File: src/rtl/pci_bus_arbiter.sv
`default_nettype none
// ============================================================================
//  Module      : pci_bus_arbiter
//  Description : Central PCI bus arbiter. Shares the AD/CMD bus among
//                N_MASTERS initiators through active-low REQ#/GNT# pairs.
//                It provides round-robin fairness and parks the bus on a
//                fixed master when nobody is requesting. A grant is taken
//                back if the bus stays idle too long. Hidden arbitration
//                means a grant can move while a transaction is still on
//                the bus.
//  Ports       : clk, rst         - bus clock, synchronous active-high reset
//                req_n_i          - per-master request, active-low
//                frame_i, irdy_i  - PCI FRAME# / IRDY#, active-low
//                gnt_n_o          - per-master grant, active-low, registered
//                owner_o          - index of the granted (or last granted) master
//                owner_valid_o    - high while any grant is asserted
//                bus_idle_o       - registered FRAME# & IRDY#
//                timeout_evt_o    - one-cycle pulse on a grant timeout
//  Revision    : 1.0 - initial release
// ============================================================================
module pci_bus_arbiter #(
    parameter int N_MASTERS   = 4,
    parameter int PARK_MASTER = 0,
    parameter int GNT_TIMEOUT = 16,
    parameter int OW          = $clog2(N_MASTERS)
) (
    input  logic                 clk,
    input  logic                 rst,
    input  logic [N_MASTERS-1:0] req_n_i,
    input  logic                 frame_i,
    input  logic                 irdy_i,
    output logic [N_MASTERS-1:0] gnt_n_o,
    output logic [OW-1:0]        owner_o,
    output logic                 owner_valid_o,
    output logic                 bus_idle_o,
    output logic                 timeout_evt_o
);

    localparam int              TW       = $clog2(GNT_TIMEOUT + 1);
    localparam logic [OW-1:0]   PARK_IDX = OW'(PARK_MASTER);
    localparam logic [OW-1:0]   RR_RST   = OW'(N_MASTERS - 1);
    localparam logic [TW-1:0]   TMO_LAST = TW'(GNT_TIMEOUT - 1);
    localparam logic [N_MASTERS-1:0] ONE = {{(N_MASTERS-1){1'b0}}, 1'b1};

    typedef enum logic [1:0] {
        S_IDLE  = 2'd0,
        S_PARK  = 2'd1,
        S_GRANT = 2'd2,
        S_OWNED = 2'd3
    } state_t;

    state_t                 state_q, state_d;
    logic [OW-1:0]          owner_q, owner_d;
    logic [OW-1:0]          rr_ptr_q, rr_ptr_d;
    logic [TW-1:0]          tmo_q, tmo_d;
    logic [N_MASTERS-1:0]   gnt_n_q, gnt_n_d;
    logic                   owner_valid_q;
    logic                   bus_idle_q;
    logic                   timeout_evt_q, timeout_evt_d;

    logic                   w_start;
    logic                   w_any_req;
    logic                   w_other_req;
    logic                   w_park_others;
    logic                   w_park_req;
    logic [OW-1:0]          w_winner;
    logic                   w_found;
    int                     w_sum;
    logic [OW-1:0]          w_idx;

    // A transaction starts when FRAME# falls after a cycle of idle bus. Using
    // the registered idle flag makes a hidden-granted master wait for the
    // previous owner's transaction to finish before its start is recognised.
    assign w_start       = bus_idle_q & ~frame_i;
    assign w_any_req     = ~&req_n_i;
    assign w_other_req   = |(~req_n_i & ~(ONE << owner_q));
    assign w_park_others = |(~req_n_i & ~(ONE << PARK_IDX));
    assign w_park_req    = ~req_n_i[PARK_IDX];

    // Round-robin search: first requester after rr_ptr, wrapping modulo N.
    always_comb begin
        w_winner = rr_ptr_q;
        w_found  = 1'b0;
        w_sum    = 0;
        w_idx    = '0;
        for (int i = 1; i <= N_MASTERS; i++) begin
            w_sum = int'(rr_ptr_q) + i;
            if (w_sum >= N_MASTERS) begin
                w_sum = w_sum - N_MASTERS;
            end
            w_idx = OW'(w_sum);
            if (!w_found && !req_n_i[w_idx]) begin
                w_found  = 1'b1;
                w_winner = w_idx;
            end
        end
    end

    always_comb begin
        state_d       = state_q;
        owner_d       = owner_q;
        rr_ptr_d      = rr_ptr_q;
        tmo_d         = '0;
        timeout_evt_d = 1'b0;
        case (state_q)
            S_IDLE: begin
                if (w_any_req) begin
                    state_d  = S_GRANT;
                    owner_d  = w_winner;
                    rr_ptr_d = w_winner;
                end else begin
                    state_d  = S_PARK;
                    owner_d  = PARK_IDX;
                end
            end
            S_PARK: begin
                // Another master must go through IDLE so grants never
                // switch directly from one master to another.
                if (w_start) begin
                    state_d = S_OWNED;
                end else if (w_park_others) begin
                    state_d = S_IDLE;
                end else if (w_park_req) begin
                    state_d  = S_GRANT;
                    rr_ptr_d = PARK_IDX;
                end
            end
            S_GRANT: begin
                if (w_start) begin
                    state_d = S_OWNED;
                end else if (req_n_i[owner_q]) begin
                    state_d = S_IDLE;
                end else if (bus_idle_q && (tmo_q == TMO_LAST)) begin
                    state_d       = S_IDLE;
                    timeout_evt_d = 1'b1;
                end else if (bus_idle_q) begin
                    tmo_d = tmo_q + TW'(1);
                end else begin
                    // Previous owner still on the bus: hold the count.
                    tmo_d = tmo_q;
                end
            end
            S_OWNED: begin
                // A competing request withdraws GNT at once; the current
                // owner still completes its transaction on the bus.
                if (w_other_req || bus_idle_q) begin
                    state_d = S_IDLE;
                end
            end
            default: state_d = S_IDLE;
        endcase
    end

    // Grants are a registered decode of the next state.
    always_comb begin
        gnt_n_d = '1;
        if (state_d != S_IDLE) begin
            gnt_n_d[owner_d] = 1'b0;
        end
    end

    always_ff @(posedge clk) begin
        if (rst) begin
            state_q       <= S_IDLE;
            owner_q       <= PARK_IDX;
            rr_ptr_q      <= RR_RST;
            tmo_q         <= '0;
            gnt_n_q       <= '1;
            owner_valid_q <= 1'b0;
            bus_idle_q    <= 1'b1;
            timeout_evt_q <= 1'b0;
        end else begin
            state_q       <= state_d;
            owner_q       <= owner_d;
            rr_ptr_q      <= rr_ptr_d;
            tmo_q         <= tmo_d;
            gnt_n_q       <= gnt_n_d;
            owner_valid_q <= (state_d != S_IDLE);
            bus_idle_q    <= frame_i & irdy_i;
            timeout_evt_q <= timeout_evt_d;
        end
    end

    assign gnt_n_o       = gnt_n_q;
    assign owner_o       = owner_q;
    assign owner_valid_o = owner_valid_q;
    assign bus_idle_o    = bus_idle_q;
    assign timeout_evt_o = timeout_evt_q;

endmodule
`default_nettype wire
File: config.mk
export PLATFORM = asap7
export DESIGN_NAME = pci_bus_arbiter
export DESIGN_NICKNAME = d
export VERILOG_FILES = /design/src/rtl/pci_bus_arbiter.sv
export SDC_FILE = /design/constraint.sdc
export NUM_CORES = 1
export LEC_CHECK = 0
export BUFFER_PORTS_ARGS = -buffer_cell BUFx2_ASAP7_75t_R
export CORE_UTILIZATION = 25
export CORNER = BC
export DETAILED_ROUTE_END_ITERATION = 7
export GPL_ROUTABILITY_DRIVEN = 0
export GPL_TIMING_DRIVEN = 0
export PLACE_DENSITY = 0.55
export SLEW_MARGIN = 20
export SYNTH_ARGS = -nofsm -noshare
export SYNTH_HDL_FRONTEND = slang
export SYNTH_SLANG_ARGS = --single-unit
export TNS_END_PERCENT = 1
File: constraint.sdc
# times in ps, capacitances in fF
create_clock -name clk -period 460 [get_ports clk]
set_input_delay 23 -clock clk [delete_from_list [all_inputs] [get_ports clk]]
set_output_delay 23 -clock clk [all_outputs]
set_load 5 [all_outputs]
### Word level (Yosys, flattened, before mapping)

Index checks and enable logic that the tools add are counted.

* register bits: 18
* output and inout port bits: 9

* shifts and indexed selects: 1
* $lt $le $gt $ge: 11
* reductions and logical operators: 21
* bitwise operators: 9
* add/subtract/negate cells: 9
* eq/ne operators: 8
* mux-type cells: 40

Operator list (number)
* 2-bit 2-to-1 mux: 22
* 2-bit by 3-bit less-than comparator with 1-bit output, second input constant: 6
* 4-bit inverter: 3
* 1-bit binary-select mux with 2-bit select: 5
* 1-bit 2-to-1 mux: 10
* 3-bit >= comparator, second input constant: 3
* 2-bit inequality test, second input constant: 4
* 2-bit case mux with 4 select lines: 1
* 4-bit OR reduction: 2
* 2-bit by 1-bit subtractor with 2-bit output, second input constant: 4
* 2-bit by 2-bit adder with 3-bit output, second input constant: 2
* 5-bit by 1-bit adder with 5-bit output, second input constant: 1
* 5-bit by 4-bit == test with 1-bit output, second input constant: 1
* 1-bit logical AND: 5
* 1-bit zero test: 5
* 5-bit AND reduction: 1
* 5-bit OR reduction: 1
* 2-bit by 3-bit adder with 4-bit output, second input constant: 1
* 4-bit bitwise AND: 1
* 2-bit == test, second input constant: 2
* 4-bit by 3-bit >= comparator with 1-bit output, second input constant: 1
* 2-bit case mux with 2 select lines: 1
* 4-bit AND reduction: 1
* 2-bit nonzero test: 2
* other kinds (11): 14

### Longest topological paths before layout

Gate-level depths: netlist of the first run.

* depth after elaboration: 21
* depth in mapped cells: 8

### Least setup slack after synthesis of the first run

Ideal clock, no wire load.

* path type: reg-to-reg
* start: reg bus_idle_q (netlist: bus_idle_o)
* end: reg gnt_n_q[1] (netlist: gnt_n_o[1])
* required time: 444.9 ps
* setup time: 15.1 ps
* stages on the path, launching flop included: 9
* period minus slack after synthesis: 210.5 ps
* setup slack: 249.5 ps
* arrival time: 195.4 ps
* buffers on the path: 2
* cell sequence: DFFHQNx1 -> BUFx6f -> OR4x2 -> OR2x2 -> OA211x2 -> AOI22x1 -> AO221x1 -> BUFx6f -> AO211x2

* cells in the longest elaborated chain, start to end: 8
* elaborated cells on any way between the ends: 12

RTL lines
* from (decl): RTL line 58 `logic bus_idle_q;`
* from (signal assigned): RTL line 179 `bus_idle_q <= frame_i & irdy_i;`
* 1-bit logical AND: RTL line 133 `end else if (bus_idle_q && (tmo_q == TMO_LAST)) begin`
* 2-bit 2-to-1 mux: RTL line 133
* 2-bit 2-to-1 mux: RTL line 131 `end else if (req_n_i[owner_q]) begin`
* 2-bit 2-to-1 mux: RTL line 129 `if (w_start) begin`
* 2-bit case mux with 4 select lines (*): RTL line 105 `case (state_q)`
* 2-bit nonzero test (*): RTL line 157 `if (state_d != S_IDLE) begin`
* 1-bit inverter (no source line) (*)
* 2-bit OR reduction (no source line) (*)
* to (signal assigned): RTL line 177 `gnt_n_q <= gnt_n_d;`
* to (decl): RTL line 56 `logic [N_MASTERS-1:0] gnt_n_q, gnt_n_d;`

Every way passes the cells marked *; elsewhere a longest branch is shown, timed or not.
A chain may end at the register's enable or synchronous reset.

### Worst setup path after layout of the first run

* start: reg bus_idle_q (netlist: bus_idle_o)
* end: reg gnt_n_q[3] (netlist: gnt_n_o[3])

The elaborated chain is that of the path after synthesis.

==> results of run 1 <==
[routing by layer]
| layer | track usage | wire [microns] | vias up |
|---|---|---|---|
| M1 | - | - | 464 |
| M2 | 0.0798 | 124 | 592 |
| M3 | 0.0654 | 117 | 28 |
| M4 | 0.0109 | 16 | 7 |
| M5 | 0.0105 | 6 | 0 |
| M6 | 0 | 0 | 0 |
| M7 | 0 | 0 | - |
[state kept, by name (all words and copies together) (netlist names)]
register       flops
bus_idle_o         1
gnt_n_o            4
owner_o            2
owner_valid_o      1
rr_ptr_q           2
state_q            2
timeout_evt_o      1
tmo_q              5
[cell type report]
type                    count  share of cell area
inverters                  20              0.0481
flip-flops and latches     18               0.288
well taps                  56              0.0897
plain buffers               5              0.0280
multi-input cells          80               0.470
clock buffers               3              0.0120
repair buffers             16              0.0641
[stage by stage]
step	hold slack, ps	worst slack, ps
2_1_floorplan	19.4	249
3_3_place_gp	36.5	244
3_5_place_dp	36.3	244
4_1_cts	0.722	245
5_1_grt	2.92	238
6_report	3.30	244
[cell usage in the layout (no fill, tap or decap), types with 2 or more instances in the layout]
cell / netlist / final
BUFx2: 3 / 22
INVx1: 20 / 20
DFFHQNx1: 18 / 18
AND3x1: 10 / 10
AO21x1: 9 / 9
AND2x2: 8 / 8
NOR2x1: 6 / 6
NAND2x1: 6 / 6
OR4x1: 5 / 5
OA21x2: 4 / 4
AOI21x1: 3 / 3
AND4x1: 3 / 3
OAI21x1: 3 / 3
OA211x2: 3 / 3
OR2x2: 3 / 3
AO211x2: 3 / 3
BUFx6f: 2 / 2
OR3x1: 2 / 2
[power by group through the flow]
stage	combinational (W)	sequential [W]	clock, W
2_1_floorplan	0.0000687	0.0000806	0
3_3_place_gp	0.0000808	0.0000815	0
3_5_place_dp	0.0000817	0.0000814	0
4_1_cts	0.0000820	0.0000790	0.0000268
5_1_grt	0.0000854	0.0000794	0.0000286
6_report	0.0000818	0.0000790	0.0000265
[kinds of logic after synthesis]
logic type / count (synthesis) / share of synthesized area
simple gates: 48 / 0.297
compound gates: 31 / 0.256
buf+inv: 25 / 0.0913
flops: 18 / 0.346
xor+xnor: 1 / 0.0106
[final timing paths]
kind                                       startpoint                  endpoint  slack (ps)  cells after the start
worst max-delay path            bus_idle_o$_SDFF_PP1_     gnt_n_o[3]$_SDFF_PP1_         244                      8
worst min-delay path                              rst     owner_o[0]$_SDFF_PP0_           3                      2
worst min register to register  tmo_q[4]$_SDFFE_PP0P_  timeout_evt_o$_SDFF_PP0_          37                      1
worst max register to register  bus_idle_o$_SDFF_PP1_     gnt_n_o[3]$_SDFF_PP1_         244                      8
[what timing repair did]
| action | in CTS | in global routing |
|---|---|---|
| hold endpoints to repair | 0 | 1 |
| hold buffers | 0 | 1 |
| setup endpoints to repair | 0 | 0 |
==> flow_metrics.py, run 1 <==
metrics = {
    "outcome": {
        "status": "complete, no violations",
    },
    "route": {
        "drc": 0,
        "totalWireLength_microns": 264,
        "ant_nets": 0,
        "first_pass_iters": 2,
        "drt_first_iter_violations": 15,
        "vias": 1091,
        "viasPerCell": 5.51,
        "routedWlPerCell_microns": 1.33,
    },
    "clock_tree": {
        "post_cts_resized": 0,
        "cts_htree_levels": 1,
        "clk_pin_slew_ps": 22,
        "post_cts.repair.setup_buffers": 0,
        "clock_latency_ps": 32,
        "cts_max_path_buffers": 2,
        "root_buffer": "BUFx2",
        "cts_sinks": 18,
        "cts_tree": "done",
        "cts_buffers": 3,
    },
    "floorplanning": {
        "die_area_sq_um": 95.9,
        "fp.dieH_microns": 9.79,
        "start_util": 0.260,
        "rows": 28,
        "ios": 17,
        "core_sq_um": 58.4,
        "die_w_microns": 9.79,
    },
    "power": {
        "pwr-share-clk": 0.141,
        "p_comb_frac": 0.437,
        "intPower_w": 0.000118,
        "power.switching_w": 0.0000692,
        "switching_share": 0.370,
        "powerDensity_nw_per_um2": 10300,
        "total_power_w": 0.000187,
        "p_leak_nw": 10.3,
        "peakVddDrop_v": 0.00126,
        "seqPwrFrac": 0.422,
    },
    "timing": {
        "skew_ps": 2.35,
        "setup_viol_count_final": 0,
        "rsz0062_at_grt": "false",
        "finalMaxSlewViolations": 0,
        "fin_crit_sh": 0.469,
        "tightest_slew_ps": 45.9,
        "fmax_mhz": 4630,
        "finalCriticalPeriod_ps": 216,
        "hold_viol": 0,
        "fin_tns_setup_ps": 0,
        "relSlewSlack": 0.857,
    },
    "yosys": {
        "syn_nets": 131,
        "synthFlopType": "DFFHQNx1",
        "synth_cell_type_count": 30,
        "synth-seq-area-share": 0.346,
        "yosysMostFrequentCell": "INVx1",
        "yosysTopAreaCell": "DFFHQNx1",
        "yosys-top-cells-count": "20 x INVx1, 18 x DFFHQNx1, 10 x AND3x1",
        "ys_ff_latch": 18,
        "synth.top_cells.by_area": "DFFHQNx1 35%, AND3x1 5.8%, INVx1 5.8%, AO21x1 5.2%, AND2x2 4.6%",
        "syn_area_sq_um": 15.2,
        "synthCells": 123,
        "synth_top_area_share": 0.346,
        "async_flop_share": 0,
        "ys_warn_count": 1,
        "syn_avg_cell_area_sq_um": 0.123,
    },
    "worst_setup_path": {
        "worstSetupStartpointType": "flop",
        "critPathKind": "flop to flop",
        "worstPathRequired_ps": 485,
        "slowest_delay_ps": 40,
        "cp.buffers_inverters": 2,
        "path_common_cell": "BUFx6f",
        "worstPathArrival_ps": 241,
        "worstPathMaxFanout": 8,
        "endpoint_kind": "flop",
        "path_delay_family": "compound AO/OA/AOI/OAI gates",
        "cp_cell_sequence": "BUFx6f > OR4x2 > OR2x2 > OA211x2 > AOI22x1 > AO221x1 > BUFx6f > AO211x2",
        "crit_slowest_cell": "DFFHQNx1",
    },
    "final_layout": {
        "design_area_sq_um": 18.2,
        "fin_util": 0.312,
        "fill_cells": 290,
        "seq_area_sq_um": 5.25,
        "n_antenna_cell": 0,
        "multi_input_area_sq_um": 8.54,
        "nNetsFinal": 152,
        "drive_gt1_frac": 0.345,
        "finalNonFillerCells": 198,
        "area_growth_pct": 19.9,
    },
    "global_route": {
        "grt-ovfl-total": 0,
        "grt_pass1_wl_microns": 446,
        "grt_max_degree": 11,
        "grtUsageTotal": 0.0342,
        "grt_pass1_vias": 1055,
    },
    "placement": {
        "io_buffers": 15,
        "placed_cells": 194,
        "dp_hpwl_microns": 212,
        "place_area_sq_um": 17.9,
    },
    "worst_hold_path": {
        "min_path_type": "input port to flop",
    },
    "run": {
        "cap_viol_max_count": 0,
    },
}
Note: power is estimated with default switching activity, not from simulation.
==> inputs of run 2 (changes only) <==
clock period = 226 ps   (was 460 ps; I/O delays follow)
==> flow_metrics.py, run 2 (same netlist as run 1, synthesis figures left out) <==
metrics = {
    "global_route": {
        "grt_pass1_vias": 1085,
        "grt_pass1_wl_microns": 450,
        "grt_max_degree": 11,
        "grt-ovfl-total": 0,
        "grtUsageTotal": 0.0345,
    },
    "worst_setup_path": {
        "worstSetupStartpointType": "flop",
        "worstPathMaxFanout": 8,
        "worstPathRequired_ps": 251,
        "reg2reg_depth": 8,
        "critPathKind": "flop to flop",
        "worstPathArrival_ps": 241,
        "endpoint_kind": "flop",
    },
    "run": {
        "cap_viol_max_count": 0,
    },
    "placement": {
        "io_buffers": 15,
        "dp_hpwl_microns": 212,
        "placed_cells": 194,
    },
    "route": {
        "viasPerCell": 5.42,
        "wl_m3_microns": 116,
        "vias": 1083,
        "first_pass_iters": 2,
        "totalWireLength_microns": 264,
        "ant_nets": 0,
        "route.m4.wl_microns": 18,
        "routedWlPerCell_microns": 1.32,
        "m2_length_microns": 121,
        "drt_first_iter_violations": 24,
        "drc": 0,
    },
    "final_layout": {
        "n_antenna_cell": 0,
        "final_common_cell": "BUFx2",
        "area_growth_pct": 20.8,
        "drive_gt1_frac": 0.354,
        "fill_cells": 289,
        "nNetsFinal": 154,
        "largest_register_ff_count": 5,
        "mostFrequentLayoutCells": "24 x BUFx2, 20 x INVx1, 18 x DFFHQNx1",
        "seq_area_sq_um": 5.25,
        "multi_input_area_sq_um": 8.54,
        "finalNonFillerCells": 200,
        "regMostFlops": "tmo_q",
    },
    "power": {
        "peakVddDrop_v": 0.00256,
        "p_leak_nw": 10.4,
        "powerDensity_nw_per_um2": 20800,
        "total_power_w": 0.000382,
    },
    "timing": {
        "whs_ps": 2.96,
        "setup_viol_count_final": 0,
        "relSlewSlack": 0.856,
        "skew_ps": 2.40,
        "tightest_slew_ps": 45.9,
        "finalMaxSlewViolations": 0,
        "fmax_mhz": 4630,
        "finalCriticalPeriod_ps": 216,
        "hold_viol": 0,
        "fin_tns_setup_ps": 0,
        "rsz0062_at_grt": "false",
        "fin_crit_sh": 0.955,
    },
    "floorplanning": {
        "die_w_microns": 9.79,
        "rows": 28,
        "ios": 17,
        "fp.dieH_microns": 9.79,
        "start_util": 0.260,
        "die_area_sq_um": 95.9,
        "core_sq_um": 58.4,
    },
    "clock_tree": {
        "post_cts_resized": 0,
        "cts_htree_levels": 1,
        "cts_buffers": 3,
        "clock_latency_ps": 32,
        "cts_max_path_buffers": 2,
        "clk_pin_slew_ps": 22,
        "cts_sinks": 18,
        "root_buffer": "BUFx2",
        "cts_tree": "done",
    },
    "worst_hold_path": {
        "min_path_type": "input port to flop",
        "whs_path_depth": 3,
    },
    "outcome": {
        "status": "complete, no violations",
    },
}
run 2: power by group:
| part | internal [W] | total, W | switching, W |
|---|---|---|---|
| registers | 0.000148 | 0.000161 | 0.0000131 |
| clock network | 0.0000182 | 0.0000539 | 0.0000357 |
| logic | 0.0000750 | 0.000167 | 0.0000923 |
| total | 0.000241 | 0.000382 | 0.000141 |
run 2: worst max-delay path, cell delays in order, from the launching register on:
cell and delay [ps]:
DFFHQNx1 40, BUFx6f 18, OR4x2 34, OR2x2 21
OA211x2 24, AOI22x1 11, AO221x1 24, BUFx6f 15
AO211x2 20
run 2: worst paths after layout:
kind,from,end,slack [ps]
setup / recovery,bus_idle_o$_SDFF_PP1_,gnt_n_o[3]$_SDFF_PP1_,10
hold / removal,rst,owner_o[0]$_SDFF_PP0_,3
setup reg to reg,bus_idle_o$_SDFF_PP1_,gnt_n_o[3]$_SDFF_PP1_,10
hold reg to reg,tmo_q[4]$_SDFFE_PP0P_,timeout_evt_o$_SDFF_PP0_,37
run 2: area by class of cell:
type | count | share of cell area
timing repair buffer | 18 | 0.0715
clock buffer | 3 | 0.0119
multi-input combinational | 80 | 0.466
buffer | 5 | 0.0278
tap | 56 | 0.0890
inverter | 20 | 0.0477
sequential | 18 | 0.286
run 2: through the flow:
step	instance area [sq um]	setup slack (ps)	utilization
after floorplan	15.2	15.5	-
after global placement	17.9	10.1	0.307
after detailed placement	17.9	9.71	0.307
after CTS	18.3	11.5	0.314
after global routing	18.3	3.95	0.314
final	18.3	10.1	0.314
run 2: what timing repair did:
item,in CTS,in global routing
endpoints found under the hold margin,2,0
hold buffers,3,0
setup buffers,0,0
run 2: metal layers:
metal  vias up  part of all wire  global-route usage
M1         468                 -                   -
M2         567              0.46              0.0802
M3          43              0.44              0.0650
M4           5             0.068              0.0105
M5           0             0.023              0.0127
M6           0                 0                   0
M7           -                 0                   0
==> inputs of run 3 (changes only) <==
ABC_AREA = 1   (was default)
CORE_MARGIN = 0.5   (was default)
TNS_END_PERCENT = 10   (was 1)
==> flow_metrics.py, run 3 <==
metrics = {
    "outcome": {
        "status": "complete, no violations",
    },
    "timing": {
        "rsz0062_at_grt": "true",
        "whs_ps": 1.08,
        "finalCriticalPeriod_ps": 219,
        "finalMaxSlewViolations": 0,
        "hold_viol": 0,
        "fin_crit_sh": 0.969,
        "setup_viol_count_final": 0,
        "skew_ps": 2.10,
        "fmax_mhz": 4570,
        "tightest_slew_ps": 38.6,
        "relSlewSlack": 0.879,
        "fin_tns_setup_ps": 0,
    },
    "worst_setup_path": {
        "worstPathRequired_ps": 252,
        "worstSetupStartpoint": "rr_ptr_q[0]$_SDFFE_PP1P_",
        "endpoint_kind": "flop",
        "reg2reg_setup_slack_ps": 7,
        "worstPathMaxFanout": 8,
        "r2r_end": "gnt_n_o[1]$_SDFF_PP1_",
        "crit_path_end": "gnt_n_o[1]$_SDFF_PP1_",
        "cp_cell_sequence": "BUFx6f > XNOR2x2 > INVx4 > NAND2x2 > NAND2x2 > AOI21x1 > NOR2x1 > INVx2 > AOI21x1 > NOR2x1 > NAND2x1",
        "slowest_delay_ps": 42,
        "reg2reg_depth": 11,
        "critPathKind": "flop to flop",
        "worstSetupStartpointType": "flop",
        "r2r_start": "rr_ptr_q[0]$_SDFFE_PP1P_",
        "worstPathArrival_ps": 245,
        "crit_slowest_cell": "DFFHQNx1",
    },
    "yosys": {
        "yosysTopAreaCell": "DFFHQNx1",
        "syn_avg_cell_area_sq_um": 0.110,
        "synth.top_cells.by_area": "DFFHQNx1 27%, AOI21x1 11%, OAI21x1 10%, NAND2x1 9.4%, NOR2x1 9.4%",
        "syn_area_sq_um": 19.6,
        "synthFlopType": "DFFHQNx1",
        "synth-seq-area-share": 0.268,
        "synth_cell_type_count": 24,
        "ys_ff_latch": 18,
        "synthCells": 179,
        "ys_warn_count": 1,
        "yosys-top-cells-count": "33 x INVx1, 21 x NAND2x1, 21 x NOR2x1",
        "synth_top_area_share": 0.268,
        "yosysMostFrequentCell": "INVx1",
        "syn_nets": 187,
        "async_flop_share": 0,
    },
    "clock_tree": {
        "cts_htree_levels": 1,
        "cts_tree": "done",
        "cts_sinks": 18,
        "root_buffer": "BUFx2",
        "cts_max_path_buffers": 2,
        "clock_latency_ps": 33,
        "clk_pin_slew_ps": 21,
        "cts_buffers": 3,
    },
    "final_layout": {
        "area_growth_pct": 21.8,
        "mostFrequentLayoutCells": "33 x INVx1, 24 x BUFx2, 21 x NOR2x1, 21 x NAND2x1",
        "largest_register_ff_count": 5,
        "final_common_cell": "INVx1",
        "regMostFlops": "tmo_q",
        "nNetsFinal": 220,
        "multi_input_area_sq_um": 12.1,
        "drive_gt1_frac": 0.305,
        "design_area_sq_um": 23.9,
        "seq_area_sq_um": 5.25,
        "n_antenna_cell": 0,
        "fill_cells": 377,
    },
    "global_route": {
        "grt_max_degree": 10,
        "grtUsageTotal": 0.0406,
        "grt_pass1_wl_microns": 526,
        "grt-ovfl-total": 0,
        "grt_pass1_vias": 1260,
    },
    "route": {
        "vias": 1331,
        "drt_first_iter_violations": 20,
        "first_pass_iters": 3,
        "viasPerCell": 4.86,
        "drc": 0,
        "routedWlPerCell_microns": 1.08,
        "ant_nets": 0,
        "totalWireLength_microns": 297,
    },
    "worst_hold_path": {
        "min_from": "rst",
        "min_path_type": "input port to flop",
    },
    "power": {
        "powerDensity_nw_per_um2": 37000,
        "peakVddDrop_v": 0.00655,
        "total_power_w": 0.000884,
        "p_leak_nw": 13.9,
    },
    "run": {
        "cap_viol_max_count": 0,
    },
    "floorplanning": {
        "ios": 17,
        "die_w_microns": 9.86,
        "die_area_sq_um": 97.1,
        "rows": 32,
        "core_sq_um": 76.0,
        "start_util": 0.258,
        "fp.dieH_microns": 9.86,
    },
    "placement": {
        "dp_hpwl_microns": 250,
        "place_area_sq_um": 22.6,
        "io_buffers": 15,
    },
}
run 3: metal layers:
| metal | wire [microns] | track usage |
|---|---|---|
| M7 | 0 | 0 |
| M3 | 138 | 0.0733 |
| M4 | 12 | 0.00626 |
| M6 | 0 | 0 |
| M5 | 7 | 0.0134 |
| M2 | 138 | 0.105 |
run 3: what timing repair did:
action                                  CTS  global route
gates resized for setup                   0             0
hold endpoints to repair                  3             0
setup buffers                             0            10
endpoints found under the setup margin    0             4
hold buffers                              3             0
run 3: layout make-up:
type,instances,share of cell area
plain buffers,6,0.0226
flip-flops and latches,18,0.220
well taps,64,0.0781
multi-input cells,119,0.509
repair buffers,28,0.0916
inverters,36,0.0702
clock buffers,3,0.00916
run 3: stage by stage:
| step | utilization | setup WS [ps] | instances |
|---|---|---|---|
| 5_1_grt | 0.314 | -1.68 | 274 |
| 3_3_place_gp | 0.297 | 0.789 | 258 |
| 4_1_cts | 0.303 | 1.84 | 264 |
| 3_5_place_dp | 0.297 | 1.51 | 258 |
| 6_report | 0.314 | 6.99 | 274 |
| 2_1_floorplan | - | 11.6 | 179 |
run 3: logic make-up (layout without fill, tap and decap cells):
group	count (synthesis)	in the layout	share of synthesized area
and+or+nand+nor	70	70	0.335
AOI/OAI and AO/OA	47	47	0.268
buffers and inverters	42	73	0.113
DFF	18	18	0.268
xor gates and xnor gates	2	2	0.0164
run 3: worst min-delay path by stage:
stage | end | cells past startpoint
5_1_grt | owner_o[1]$_SDFF_PP0_ | 3
2_1_floorplan | bus_idle_o$_SDFF_PP1_ | 2
6_report | owner_o[1]$_SDFF_PP0_ | 3
3_3_place_gp | bus_idle_o$_SDFF_PP1_ | 3
3_5_place_dp | bus_idle_o$_SDFF_PP1_ | 3
4_1_cts | bus_idle_o$_SDFF_PP1_ | 4
run 3: power by group:
| part | leakage [nW] | switching (W) | internal, W |
|---|---|---|---|
| Sequential | 2.73 | 0.00000961 | 0.000170 |
| Combinational | 11.1 | 0.000397 | 0.000254 |
| Clock | 0.130 | 0.0000352 | 0.0000182 |
| Total | 13.9 | 0.000442 | 0.000443 |
run 3: worst max-delay path, delay by kind of cell (launching register included):
kind            cells  cell delay (ps)
buf+inv             3               37
flops               1               42
simple gates        5               66
compound gates      2               25
xor+xnor            1               37
